File: config.mk
export PLATFORM = ihp-sg13g2
export DESIGN_NAME = mul_share_arbiter
export DESIGN_NICKNAME = d
export VERILOG_FILES = /design/src/rtl/mul_share_arbiter.sv
export SDC_FILE = /design/constraint.sdc
export NUM_CORES = 1
export LEC_CHECK = 0
export BUFFER_PORTS_ARGS = -buffer_cell sg13g2_buf_2
export CORE_ASPECT_RATIO = 1.1
export CORE_MARGIN = 18
export CORE_UTILIZATION = 45
export DETAILED_ROUTE_END_ITERATION = 10
export HOLD_SLACK_MARGIN = 0.1
export PLACE_DENSITY = 0.89
export SLEW_MARGIN = 20
export SYNTH_ARGS = -nofsm -noshare
export SYNTH_HDL_FRONTEND = slang
export SYNTH_SLANG_ARGS = --single-unit
File: constraint.sdc
create_clock -name clk -period 1 [get_ports clk]
set_input_delay 0.1 -clock clk [delete_from_list [all_inputs] [get_ports clk]]
set_output_delay 0.1 -clock clk [all_outputs]
set_load 0.01 [all_outputs]
File: src/rtl/mul_share_arbiter.sv
// -----------------------------------------------------------------------------
// mul_share_arbiter
//
// Shares one 8x8 unsigned multiplier between NREQ requesters. When idle it
// picks a requester round-robin (search starts one past the last requester
// served). It then latches that requester's operands and pulses mul_en for
// one cycle. It waits for mul_ack, and returns mul_out to the winner with a
// one-cycle done pulse. Every output is a register.
//
// Optional feature macro: MUL_ARB_TIMEOUT_EN
//   Defined   : the WAIT state aborts after TIMEOUT cycles without mul_ack.
//               The abort pulses done and err together and returns result=0.
//   Undefined : WAIT waits indefinitely and err is tied low.
//
// Parameters
//   NREQ     number of requesters (2..8)
//   TIMEOUT  WAIT cycles before abort (timeout build only)
//
// Ports
//   clk      clock, all logic on the rising edge
//   reset    asynchronous active-high reset
//   req      per-requester request level
//   req_a    operand a, requester i at [8i+7:8i]
//   req_b    operand b, same packing as req_a
//   gnt      one-hot owner of the multiplier (ISSUE..WAIT)
//   done     one-hot, one-cycle pulse when result is valid for requester i
//   result   product of the last completed operation, held until next done
//   err      one-cycle abort flag alongside done (timeout build only)
//   mul_a    operand a to the multiplier
//   mul_b    operand b to the multiplier
//   mul_en   one-cycle start strobe to the multiplier
//   mul_out  product from the multiplier
//   mul_ack  completion strobe from the multiplier
// -----------------------------------------------------------------------------
module mul_share_arbiter #(
    parameter int NREQ    = 4,
    parameter int TIMEOUT = 8
) (
    input  logic              clk,
    input  logic              reset,
    input  logic [NREQ-1:0]   req,
    input  logic [NREQ*8-1:0] req_a,
    input  logic [NREQ*8-1:0] req_b,
    output logic [NREQ-1:0]   gnt,
    output logic [NREQ-1:0]   done,
    output logic [15:0]       result,
    output logic              err,
    output logic [7:0]        mul_a,
    output logic [7:0]        mul_b,
    output logic              mul_en,
    input  logic [15:0]       mul_out,
    input  logic              mul_ack
);

    localparam int            PW   = $clog2(NREQ);
    localparam logic [PW-1:0] LAST = PW'(NREQ - 1);

    // Elaborates to nothing for a legal configuration. It records the
    // supported parameter range in one place.
    generate
        if (NREQ < 2 || NREQ > 8 || TIMEOUT < 1) begin : g_param_out_of_range
        end
    endgenerate

    typedef enum logic [1:0] {
        IDLE,
        ISSUE,
        WAIT
    } state_t;

    state_t          state, state_next;
    logic [PW-1:0]   ptr, ptr_next;      // last requester served
    logic [PW-1:0]   owner, owner_next;  // index of the current grant
    logic [NREQ-1:0] gnt_next;
    logic [NREQ-1:0] done_next;
    logic [15:0]     result_next;
    logic [7:0]      mul_a_next;
    logic [7:0]      mul_b_next;
    logic            mul_en_next;
    logic            expire;             // WAIT gave up on mul_ack this cycle

    // -------------------------------------------------------------------------
    // Round-robin search. The walk starts one past ptr and visits every index
    // once, wrapping at NREQ-1. This holds even when NREQ is not a power of two.
    // -------------------------------------------------------------------------
    logic          win_found;
    logic [PW-1:0] win_idx;

    always_comb begin
        logic [PW-1:0] cand;
        cand      = ptr;
        win_found = 1'b0;
        win_idx   = '0;
        for (int k = 0; k < NREQ; k++) begin
            cand = (cand == LAST) ? '0 : cand + 1'b1;
            if (!win_found && req[cand]) begin
                win_found = 1'b1;
                win_idx   = cand;
            end
        end
    end

    // -------------------------------------------------------------------------
    // Optional WAIT timeout. The counter is held at zero outside WAIT, so it
    // starts from zero on every entry to WAIT. An ack in the final cycle wins
    // over the abort.
    // -------------------------------------------------------------------------
`ifdef MUL_ARB_TIMEOUT_EN
    localparam int            CW       = (TIMEOUT > 1) ? $clog2(TIMEOUT) : 1;
    localparam logic [CW-1:0] CNT_LAST = CW'(TIMEOUT - 1);

    logic [CW-1:0] cnt;
    logic          err_q;

    assign expire = (state == WAIT) && !mul_ack && (cnt == CNT_LAST);

    always_ff @(posedge clk or posedge reset) begin
        if (reset) begin
            cnt   <= '0;
            err_q <= 1'b0;
        end else begin
            err_q <= expire;
            if (state != WAIT) begin
                cnt <= '0;
            end else if (!mul_ack && !expire) begin
                cnt <= cnt + 1'b1;
            end
        end
    end

    assign err = err_q;
`else
    assign expire = 1'b0;
    assign err    = 1'b0;
`endif

    // -------------------------------------------------------------------------
    // State and output registers
    // -------------------------------------------------------------------------
    // NOTE: sequential state uses non-blocking assignments. All registers then
    // update together from values computed before the edge, whatever the
    // order in which the simulator evaluates the processes.
    always_ff @(posedge clk or posedge reset) begin
        if (reset) begin
            state  <= IDLE;
            ptr    <= LAST;   // requester 0 wins the first arbitration
            owner  <= '0;
            gnt    <= '0;
            done   <= '0;
            result <= '0;
            mul_a  <= '0;
            mul_b  <= '0;
            mul_en <= 1'b0;
        end else begin
            state  <= state_next;
            ptr    <= ptr_next;
            owner  <= owner_next;
            gnt    <= gnt_next;
            done   <= done_next;
            result <= result_next;
            mul_a  <= mul_a_next;
            mul_b  <= mul_b_next;
            mul_en <= mul_en_next;
        end
    end

    // -------------------------------------------------------------------------
    // Next-state and next-output logic
    // -------------------------------------------------------------------------
    // NOTE: every signal is assigned a default before the case statement, so
    // no path leaves a value unassigned and no latch can be inferred. Registered
    // values hold by default. The pulses done and mul_en default to low.
    always_comb begin
        state_next  = state;
        ptr_next    = ptr;
        owner_next  = owner;
        gnt_next    = gnt;
        done_next   = '0;
        result_next = result;
        mul_a_next  = mul_a;
        mul_b_next  = mul_b;
        mul_en_next = 1'b0;

        case (state)
            IDLE: begin
                gnt_next = '0;
                if (win_found) begin
                    // Operands are captured only here. Later changes on
                    // req_a/req_b cannot disturb the operation in flight.
                    mul_a_next        = req_a[{win_idx, 3'b000} +: 8];
                    mul_b_next        = req_b[{win_idx, 3'b000} +: 8];
                    gnt_next[win_idx] = 1'b1;
                    owner_next        = win_idx;
                    mul_en_next       = 1'b1;
                    state_next        = ISSUE;
                end
            end

            ISSUE: begin
                // mul_en drops by default after its single cycle.
                state_next = WAIT;
            end

            WAIT: begin
                // Completion does not depend on req. A requester that has
                // dropped its request still gets its done pulse.
                if (mul_ack || expire) begin
                    result_next = expire ? 16'd0 : mul_out;
                    done_next   = gnt;
                    ptr_next    = owner;
                    gnt_next    = '0;
                    state_next  = IDLE;
                end
            end

            default: begin
                state_next = IDLE;
                gnt_next   = '0;
            end
        endcase
    end

endmodule
==> results of run 1 <==
==> metal layers <==
metal / GRT usage [%] / vias to the layer above / share of wire [%] / wire length [microns]
Metal1: - / 1505 / - / -
Metal2: 22.8 / 1339 / 52 / 6840
Metal3: 13.3 / 117 / 43 / 5730
Metal4: 0.118 / 0 / 4.7 / 616
Metal5: 0 / - / 0 / 0
==> power breakdown <==
group	switching, mW	internal, mW
sequential	0.297	3.71
clock	0.423	0.401
combinational	1.84	2.06
total	2.56	6.17
==> cell type report <==
type	count	area (sq um)
Clock buffer	15	174
Clock inverter	1	5.44
Fill cell	550	3820
Inverter	39	220
Multi-Input combinational cell	209	2260
Sequential cell	47	2310
Tie cell	1	7.26
Timing Repair Buffer	214	2210
==> flip-flops by register name, indices dropped and copies added, names as in the netlist <==
name    flops
result     16
mul_a       8
mul_b       8
done        4
gnt         4
owner       2
ptr         2
state       2
mul_en      1
==> metrics by stage <==
| step | hold WS, ns | TNS, ns |
|---|---|---|
| global route | 0.109 | -2.64 |
| global placement | 0.266 | -1.70 |
| detailed placement | 0.276 | -2.17 |
| floorplan | 0.229 | -0.125 |
| finish | 0.123 | -1.71 |
| CTS | 0.107 | -1.75 |
==> cell families after synthesis <==
group           after synthesis  synth area share [%]
flops                        47                  45.7
simple gates                 97                  16.3
buf+inv                      60                  10.2
other cells                   1                 0.144
compound gates               80                  16.1
mux                          32                  11.5
==> critical path, stage by stage (launching register included) <==
cell             delay, ns
sg13g2_dfrbpq_2       0.22
sg13g2_nand2_2        0.04
sg13g2_o21ai_1        0.05
sg13g2_a221oi_1       0.13
sg13g2_buf_2          0.13
sg13g2_buf_2          0.09
sg13g2_buf_8          0.09
sg13g2_mux2_1         0.16
sg13g2_a21o_1         0.11
==> path summary, 6_finish.rpt <==
| kind | start | end |
|---|---|---|
| max in group asynchronous | reset | mul_a[3] |
| min in group asynchronous | reset | result[9] |
| worst max-delay path | ptr[0] | mul_a[7] |
| worst max register to register | ptr[0] | mul_a[7] |
| worst min-delay path | mul_ack | ptr[1] |
| worst min register to register | owner[1] | ptr[1] |
==> repair_timing <==
item / CTS / global route
endpoints found under the setup margin: 17 / 31
pin swaps: 2 / 15
setup buffers: 1 / 9
gates resized for setup: 2 / 26
hold buffers: 16 / 0
endpoints found under the hold margin: 16 / 0
cloned: 0 / 0
==> placed cells by master (no fill, tap or decap) <==
| cell type | Yosys | final |
|---|---|---|
| sg13g2_inv_1 | 38 | 38 |
| sg13g2_nor2b_1 | 8 | 6 |
| sg13g2_dfrbpq_2 | 0 | 2 |
| sg13g2_o21ai_1 | 50 | 50 |
| sg13g2_nand3b_1 | 1 | 1 |
| sg13g2_or2_1 | 2 | 2 |
| sg13g2_buf_2 | 2 | 141 |
| sg13g2_nand3_1 | 7 | 7 |
| sg13g2_a21oi_2 | 0 | 2 |
| sg13g2_a21o_1 | 11 | 10 |
| sg13g2_nand2_1 | 21 | 19 |
| sg13g2_tielo | 1 | 1 |
| sg13g2_nor2_1 | 15 | 15 |
| sg13g2_nor3_1 | 12 | 9 |
| sg13g2_or3_1 | 1 | 1 |
| sg13g2_inv_4 | 1 | 1 |
| sg13g2_a221oi_1 | 8 | 8 |
| sg13g2_buf_1 | 10 | 45 |
| sg13g2_buf_4 | 3 | 16 |
| sg13g2_a21oi_1 | 11 | 9 |
| sg13g2_nand2b_1 | 14 | 14 |
| sg13g2_buf_16 | 1 | 1 |
| sg13g2_and2_1 | 15 | 15 |
| sg13g2_nor2_2 | 1 | 1 |
| sg13g2_dfrbpq_1 | 47 | 45 |
| sg13g2_mux2_1 | 32 | 32 |
| sg13g2_buf_8 | 5 | 10 |
| sg13g2_nor3_2 | 0 | 3 |
| sg13g2_inv_2 | 0 | 1 |
| sg13g2_nand2_2 | 0 | 2 |
| sg13g2_nor2b_2 | 0 | 2 |
| sg13g2_dlygate4sd3_1 | 0 | 16 |
| sg13g2_a21o_2 | 0 | 1 |
==> impl_summary.log, run 1 <==
INFO  metric run_status = finished, violations left
INFO  metric failed_checks = setup timing
INFO  metric drcViolationCount = 0
INFO  metric area_growth_syn_to_layout = 42.5%
INFO  metric fanout_violations = 0
INFO  metric rsz0062_at_grt = yes
INFO  metric synth_area = 0.00504 sq mm
INFO  metric worstSetupStartpointType = flip-flop
INFO  metric timing.setup.critical_path_class = flip-flop to flip-flop
INFO  metric final_util = 65.3%
INFO  metric floorplan.die.height = 147 microns
INFO  metric finalNetCount = 608
INFO  metric pwr_density_cell = 1220 mW/mm^2
INFO  metric skew = 0.00337 ns
INFO  metric die_area = 0.0201 sq mm
INFO  metric leakagePower = 297 nW
INFO  metric core-area = 0.0110 sq mm
INFO  metric synth_cells = 317
INFO  metric hold_violations = 0
INFO  metric nWellTaps = 0
INFO  metric postPlaceCellArea = 0.00652 sq mm
INFO  metric synth.area.top_cells = sg13g2_dfrbpq_1, sg13g2_mux2_1, sg13g2_o21ai_1
INFO  metric final_layout_size_suffix_gt1_share = 34.8%
INFO  metric cts-root-buf = sg13g2_buf_4
INFO  metric cts_buffers = 9
INFO  metric gpl.final_weighted_congestion = 0.573
INFO  metric detailroute.via_count = 2961
INFO  metric fin_crit = 1.13 ns
INFO  metric antenna_cell_count = 0
INFO  metric power = 8.73 mW
INFO  metric dpl.cell_count = 485
INFO  metric max-clock-path-buffers = 2
INFO  metric initial_antenna_violation_count = 0
INFO  metric synth_area_per_cell = 15.9 sq um
INFO  metric rows = 29
INFO  metric postSynth.topFlopCell = sg13g2_dfrbpq_1
INFO  metric largest_net_degree_at_the_start_of_global_routing = 9
INFO  metric setup.worst_path.end_class = flip-flop
INFO  metric final_cell_area = 0.00718 sq mm
INFO  metric yosys.cell_types.count = 25
INFO  metric avgViaCountPerCell = 5.63
INFO  metric detail_route.wl_per_cell = 25.1 microns
INFO  metric synth.largest_area_cell = sg13g2_dfrbpq_1
INFO  metric die_w = 137 microns
INFO  metric overflow = 0
INFO  metric synthesis.nets = 404
INFO  metric tritoncts = built
INFO  metric timing.final.max_slew_violations = 0
INFO  metric dr.first_iter.drc_count = 170
INFO  metric synth-seq-cells = 47
INFO  metric netlist_top_cells_count = sg13g2_o21ai_1, sg13g2_dfrbpq_1, sg13g2_inv_1, sg13g2_mux2_1, sg13g2_nand2_1
INFO  metric grt_pass1_wl = 19700 microns
INFO  metric setup_viol = 17
INFO  metric critical_path_peak_fanout = 7
INFO  metric r2r_slack = -0.13 ns
INFO  metric final_antenna_net_count = 0
INFO  metric most_frequently_used_cell_type_in_the_post_synthesis_netlist = sg13g2_o21ai_1
INFO  metric initial_core_utilization = 45.8%
INFO  metric numPortBuffers = 127
INFO  metric synthesis.yosys.warnings = 1
INFO  metric worstSkewPairLatency = 0.23 ns
INFO  metric synth.yosys.seq_area_share = 45.7%
INFO  metric final_clock_period_utilization_by_the_worst_path = 113%
INFO  metric maxCapViolations = 0
INFO  metric fin_cells = 526
INFO  metric pre_repair_dr_iteration_count = 4
INFO  metric grt_pass1_vias = 2982
INFO  metric clock-sinks = 47
INFO  metric max_clock_freq = 0.882 GHz
INFO  metric final.setup.worst_slack = -0.133 ns
INFO  metric global_route.usage.total = 8.71%
INFO  metric clkTransAtPathRegs = 0.05 ns
INFO  metric place_ws = -0.159 ns
INFO  metric max_slew_margin = 90.8%
INFO  metric io_pins = 129
INFO  metric place.detailed.hpwl = 10400 microns
INFO  metric vdd.ir_drop.worst = 21.8 mV
INFO  metric hold_crit_class = primary input to flip-flop
INFO  metric worst_reg_to_reg_path_cell_count = 8
INFO  metric arrival = 1.25 ns
INFO  metric post-synth-top-area-fraction = 45.7%
INFO  metric hold_path_cell_cnt = 3
INFO  metric max_slew.worst_pin.slew = 0.231 ns
INFO  metric routed_wl = 13200 microns
INFO  metric required = 1.11 ns
INFO  metric cts_htree_levels = 3
(Power assumes the default switching activity.)
==> inputs of run 2 (changes only) <==
Settings changed: CORE_UTILIZATION 45 to 54, PLACE_DENSITY 0.89 to 0.95.
Clock period 1 ns to 1.4 ns, I/O delays scaled along.
==> impl_summary.log, run 2 (synthesis gave the netlist of run 1 again) <==
INFO  metric run_status = completed
INFO  metric cts_buffers = 9 (unchanged)
INFO  metric dr.first_iter.drc_count = 257 (+51%)
INFO  metric nWellTaps = 0 (unchanged)
INFO  metric gpl.final_weighted_congestion = 0.581 (+1.4%)
INFO  metric grt_pass1_wl = 18100 microns (-8.0%)
INFO  metric pre_repair_dr_iteration_count = 4 (unchanged)
INFO  metric largest_net_degree_at_the_start_of_global_routing = 9 (unchanged)
INFO  metric fin_cells = 482 (-8.4%)
INFO  metric clkTransAtPathRegs = 0.05 ns (about the same)
INFO  metric maxCapViolations = 0 (unchanged)
INFO  metric final_cell_mix = sg13g2_buf_2, sg13g2_o21ai_1, sg13g2_dfrbpq_1, sg13g2_inv_1, sg13g2_mux2_1
INFO  metric critical_path_peak_fanout = 8 (+1)
INFO  metric arrival = 1.36 ns (+0.11 ns)
INFO  metric hold_violations = 0 (unchanged)
INFO  metric finalNetCount = 570 (-6.3%)
INFO  metric routedLengthmetal2 = 6500 microns (-4.9%)
INFO  metric largest_register_ffs = 16 (unchanged)
INFO  metric max_clock_freq = 0.791 GHz (-10%)
INFO  metric top_layer_used = Metal4
INFO  metric numPortBuffers = 127 (unchanged)
INFO  metric grt_pass1_vias = 2682 (-10%)
INFO  metric final_cell_area = 0.00651 sq mm (-9.3%)
INFO  metric max_slew.worst_pin.slew = 0.335 ns (+0.104 ns)
INFO  metric rows = 26 (-10%)
INFO  metric final.fill_count = 399 (-27%)
INFO  metric setup.worst_path.end_class = flip-flop
INFO  metric worstSetupStartpointType = flip-flop
INFO  metric rsz0062_at_grt = no
INFO  metric vdd.ir_drop.worst = 6.04 mV (-72%)
INFO  metric initial_antenna_violation_count = 0 (unchanged)
INFO  metric postPlaceCellArea = 0.00615 sq mm (-5.8%)
INFO  metric leakagePower = 207 nW (-30%)
INFO  metric setup-tns-final = 0 ns (+1.71 ns)
INFO  metric tritoncts = built
INFO  metric regMostFlops = result
INFO  metric power = 5.68 mW (-35%)
INFO  metric cts_htree_levels = 3 (unchanged)
INFO  metric fanout_violations = 0 (unchanged)
INFO  metric detail_route.wl_per_cell = 27.2 microns (+8.5%)
INFO  metric clock-sinks = 47 (unchanged)
INFO  metric most_common_library_cell_in_the_layout_ignoring_fill_and_taps = sg13g2_buf_2
INFO  metric max-clock-path-buffers = 2 (unchanged)
INFO  metric place.detailed.hpwl = 9970 microns (-4.2%)
INFO  metric core-area = 0.00901 sq mm (-18%)
INFO  metric hold_ws = 0.121 ns (-0.00130 ns)
INFO  metric die_w = 128 microns (-6.4%)
INFO  metric overflow = 0 (unchanged)
INFO  metric global_route.usage.total = 9.19% (+0.48 points)
INFO  metric pwr_density_cell = 873 mW/mm^2 (-28%)
INFO  metric floorplan.die.height = 137 microns (-6.6%)
INFO  metric cts-root-buf = sg13g2_buf_4
INFO  metric io_pins = 129 (unchanged)
INFO  metric antenna_cell_count = 0 (unchanged)
INFO  metric area_growth_syn_to_layout = 29.2%
INFO  metric max_slew_margin = 86.6% (-4.1 points)
INFO  metric skew = 0.00380 ns (+0.000428 ns)
INFO  metric timing.setup.critical_path_class = flip-flop to flip-flop
INFO  metric worstSkewPairLatency = 0.23 ns (about the same)
INFO  metric setup_viol = 0 (-17)
INFO  metric timing.final.max_slew_violations = 0 (unchanged)
INFO  metric metal4_wirelength = 793 microns (+29%)
INFO  metric dpl.cell_count = 456 (-6.0%)
INFO  metric final_layout_size_suffix_gt1_share = 29.9% (-4.9 points)
INFO  metric final_clock_period_utilization_by_the_worst_path = 90.3% (-23 points)
INFO  metric hold_crit_class = primary input to flip-flop
INFO  metric fin_crit = 1.26 ns (+0.131 ns)
INFO  metric required = 1.50 ns (+0.39 ns)
INFO  metric initial_core_utilization = 55.9% (+10 points)
INFO  metric reg.largest.list = result (16), mul_a (8), mul_b (8)
INFO  metric detailroute.via_count = 2878 (-2.8%)
INFO  metric routed_wl = 13100 microns (-0.56%)
INFO  metric route.metal3.wl = 5820 microns (+1.5%)
INFO  metric final_antenna_net_count = 0 (unchanged)
INFO  metric avgViaCountPerCell = 5.97 (+6.1%)
INFO  metric drcViolationCount = 0 (unchanged)
INFO  metric die_area = 0.0176 sq mm (-13%)
## run 2: power breakdown
part	internal, mW	switching, mW
logic	1.06	1.23
registers	2.65	0.221
clock network	0.238	0.284
## run 2: final cells by class
type	count	area, sq um	share of cell area, %
tie	1	7.26	0.111
inverter	39	218	3.34
clock inverter	1	5.44	0.0836
multi-input combinational	209	2210	34.0
clock buffer	9	131	2.01
sequential	47	2300	35.4
timing repair buffer	176	1630	25.1
## run 2: worst paths after layout
| check | startpoint | end | slack [ns] | cells after the start |
|---|---|---|---|---|
| worst max-delay path | ptr[0] | mul_b[2] | 0.14 | 7 |
| worst min-delay path | mul_out[11] | result[11] | 0.12 | 2 |
| worst max register to register | ptr[0] | mul_b[2] | 0.14 | 7 |
| worst min register to register | owner[0] | ptr[0] | 0.28 | 1 |
| max in group asynchronous | reset | mul_b[2] | 0.74 | 4 |
| min in group asynchronous | reset | mul_b[6] | 0.24 | 2 |
## run 2: timing repair
action	CTS	global route
hold buffers	0	12
resized for setup	0	1
endpoints found under the setup margin	0	5
setup buffers	0	4
hold endpoints to repair	0	12
## run 2: stage by stage
stage	setup WS [ns]	util [%]
final	0.136	72.3
after detailed placement	0.0900	68.2
after CTS	0.0781	69.7
after global placement	0.137	68.2
after floorplan	0.231	-
after global routing	0.0112	72.3
## run 2: per-layer routing
metal | vias up | track usage (%)
Metal1 | 1425 | -
Metal5 | - | 0
Metal3 | 128 | 14.8
Metal4 | 0 | 0
Metal2 | 1325 | 22.6
## run 2: worst max-delay path, stage by stage, from the launching register on
cell             delay (ns)
sg13g2_dfrbpq_1        0.23
sg13g2_buf_1           0.15
sg13g2_nand3_1         0.10
sg13g2_nand2b_1        0.07
sg13g2_a21o_1          0.17
sg13g2_buf_1           0.20
sg13g2_nand2_1         0.09
sg13g2_o21ai_1         0.10
==> inputs of run 3 (changes only) <==
Settings changed: BUFFER_PORTS_ARGS -buffer_cell sg13g2_buf_2 to unset, CORE_UTILIZATION 54 to 67, DONT_BUFFER_PORTS set to 1.
==> impl_summary.log, run 3 (synthesis gave the netlist of run 1 again) <==
INFO  metric worst_reg_to_reg_path_cell_count = 6 (-1)
INFO  metric multi_input_area = 0.00221 sq mm (unchanged)
INFO  metric cts_buffers = 9 (unchanged)
INFO  metric final_clock_period_utilization_by_the_worst_path = 92.2% (+1.9 points)
INFO  metric worstSkewPairLatency = 0.22 ns (about the same)
INFO  metric metal4_wirelength = 367 microns (-54%)
INFO  metric routedLengthmetal2 = 6020 microns (-7.4%)
INFO  metric detailroute.via_count = 2296 (-20%)
INFO  metric skew = 0.00416 ns (+0.000365 ns)
INFO  metric run_status = completed
INFO  metric final_layout_size_suffix_gt1_share = 4.72% (-25 points)
INFO  metric clock-sinks = 47 (unchanged)
INFO  metric hold_crit_class = primary input to flip-flop
INFO  metric overflow = 0 (unchanged)
INFO  metric setup_viol = 0 (unchanged)
INFO  metric die_w = 119 microns (-7.3%)
INFO  metric leakagePower = 140 nW (-32%)
INFO  metric clkTransAtPathRegs = 0.05 ns (about the same)
INFO  metric initial_core_utilization = 70.6% (+15 points)
INFO  metric area_growth_syn_to_layout = 9.58%
INFO  metric route.metal3.wl = 4650 microns (-20%)
INFO  metric arrival = 1.40 ns (+0.04 ns)
INFO  metric final_cell_mix = sg13g2_o21ai_1, sg13g2_dfrbpq_1, sg13g2_inv_1, sg13g2_mux2_1, sg13g2_dlygate4sd3_1
INFO  metric setup.worst_path.end_class = flip-flop
INFO  metric pwr_density_cell = 949 mW/mm^2 (+8.7%)
INFO  metric largest_register_ffs = 16 (unchanged)
INFO  metric required = 1.51 ns (about the same)
INFO  metric antenna_cell_count = 0 (unchanged)
INFO  metric floorplan.die.height = 127 microns (-7.5%)
INFO  metric post-cts-setup-buffers = 0 (unchanged)
INFO  metric gpl.final_weighted_congestion = 0.561 (-3.3%)
INFO  metric timing.final.max_slew_violations = 0 (unchanged)
INFO  metric place.detailed.hpwl = 8430 microns (-15%)
INFO  metric io_pins = 129 (unchanged)
INFO  metric final.setup.worst_slack = 0.110 ns (-0.0262 ns)
INFO  metric max_slew.worst_pin.slew = 0.345 ns (+0.0107 ns)
INFO  metric fin_crit = 1.29 ns (+0.0262 ns)
INFO  metric regMostFlops = result
INFO  metric most_common_library_cell_in_the_layout_ignoring_fill_and_taps = sg13g2_o21ai_1
INFO  metric top_layer_used = Metal4
INFO  metric grt_pass1_wl = 16700 microns (-7.6%)
INFO  metric layout.area.seq = 0.00230 sq mm (unchanged)
INFO  metric finalNetCount = 448 (-21%)
INFO  metric final_antenna_net_count = 0 (unchanged)
INFO  metric hold_violations = 0 (unchanged)
INFO  metric numPortBuffers = 0 (-100%)
INFO  metric place_ws = 0.134 ns (+0.0440 ns)
INFO  metric maxCapViolations = 0 (unchanged)
INFO  metric nWellTaps = 0 (unchanged)
INFO  metric critical_path_peak_fanout = 7 (-1)
INFO  metric rows = 23 (-12%)
INFO  metric tritoncts = built
INFO  metric global_route.usage.total = 10.1% (+0.90 points)
INFO  metric setup-tns-final = 0 ns (unchanged)
INFO  metric reg.largest.list = result (16), mul_a (8), mul_b (8)
INFO  metric max-clock-path-buffers = 2 (unchanged)
INFO  metric timing.setup.critical_path_class = flip-flop to flip-flop
INFO  metric avgViaCountPerCell = 6.38 (+6.8%)
INFO  metric worstSetupStartpointType = flip-flop
INFO  metric rsz0062_at_grt = no
INFO  metric vdd.ir_drop.worst = 11.8 mV (+96%)
INFO  metric core-area = 0.00714 sq mm (-21%)
INFO  metric dr.first_iter.drc_count = 172 (-33%)
INFO  metric fanout_violations = 0 (unchanged)
INFO  metric cts-root-buf = sg13g2_buf_4
INFO  metric final.fill_count = 284 (-29%)
INFO  metric detail_route.wl_per_cell = 30.7 microns (+13%)
INFO  metric drcViolationCount = 0 (unchanged)
INFO  metric final_util = 77.4% (+5.1 points)
INFO  metric initial_antenna_violation_count = 0 (unchanged)
INFO  metric largest_net_degree_at_the_start_of_global_routing = 17 (+8)
INFO  metric max_slew_margin = 86.2% (-0.43 points)
INFO  metric max_clock_freq = 0.775 GHz (-2.0%)
INFO  metric grt_pass1_vias = 2376 (-11%)
INFO  metric pre_repair_dr_iteration_count = 4 (unchanged)
INFO  metric hold_path_cell_cnt = 3 (+1)
INFO  metric cts_htree_levels = 3 (unchanged)
INFO  metric die_area = 0.0151 sq mm (-14%)
INFO  metric routed_wl = 11000 microns (-16%)
## run 3: cell count changes in the layout (fill, tap and decap cells not counted)
| cell | change |
|---|---|
| sg13g2_dlygate4sd3_1 | +13 |
| sg13g2_buf_8 | +1 |
| sg13g2_buf_2 | -127 |
| sg13g2_buf_1 | -8 |
| sg13g2_buf_4 | -1 |
## run 3: layer usage
metal | GRT usage [%] | vias up
Metal1 | - | 1180
Metal2 | 27.6 | 1040
Metal3 | 14.4 | 76
Metal4 | 0.0637 | 0
Metal5 | 0 | -
## run 3: final cells by class
type	instances	area share, %
clock buffers	9	2.37
clock inverters	1	0.0986
inverters	39	3.94
multi-input cells	209	40.1
flip-flops and latches	47	41.7
tie cells	1	0.131
repair buffers	54	11.7
## run 3: critical path: stages, from the launching register on
cell and delay [ns]:
sg13g2_dfrbpq_1 0.25, sg13g2_buf_1 0.16, sg13g2_a21o_1 0.12, sg13g2_nand3b_1 0.30, sg13g2_nand3_1 0.12, sg13g2_a21oi_1 0.09, sg13g2_a21o_1 0.13
## run 3: what timing repair did
action | 4_1_cts | 5_1_grt
endpoints found under the setup margin | 0 | 8
resized for setup | 0 | 2
hold endpoints to repair | 27 | 0
hold buffers | 25 | 0
## run 3: worst paths after layout
kind	endpoint	slack, ns	start
max	mul_a[7]	0.11	ptr[1]
min	gnt[2]	0.11	req[2]
max reg2reg	mul_a[7]	0.11	ptr[1]
min reg2reg	ptr[1]	0.28	owner[1]
max in group asynchronous	mul_b[0]	0.41	reset
min in group asynchronous	result[11]	0.48	reset
## run 3: report_power, final
part / switching (mW) / internal, mW / total, mW
sequential: 0.405 / 2.65 / 3.06
clock: 0.279 / 0.239 / 0.518
combinational: 0.885 / 0.779 / 1.66
## run 3: stage by stage
stage,area (sq um),cells,hold slack (ns),total power [mW]
floorplan,5040,317,0.258,4.39
global placement,4970,325,0.270,4.58
detailed placement,4970,325,0.270,4.66
CTS,5520,360,0.101,5.22
global route,5520,360,0.102,5.55
finish,5520,360,0.108,5.24
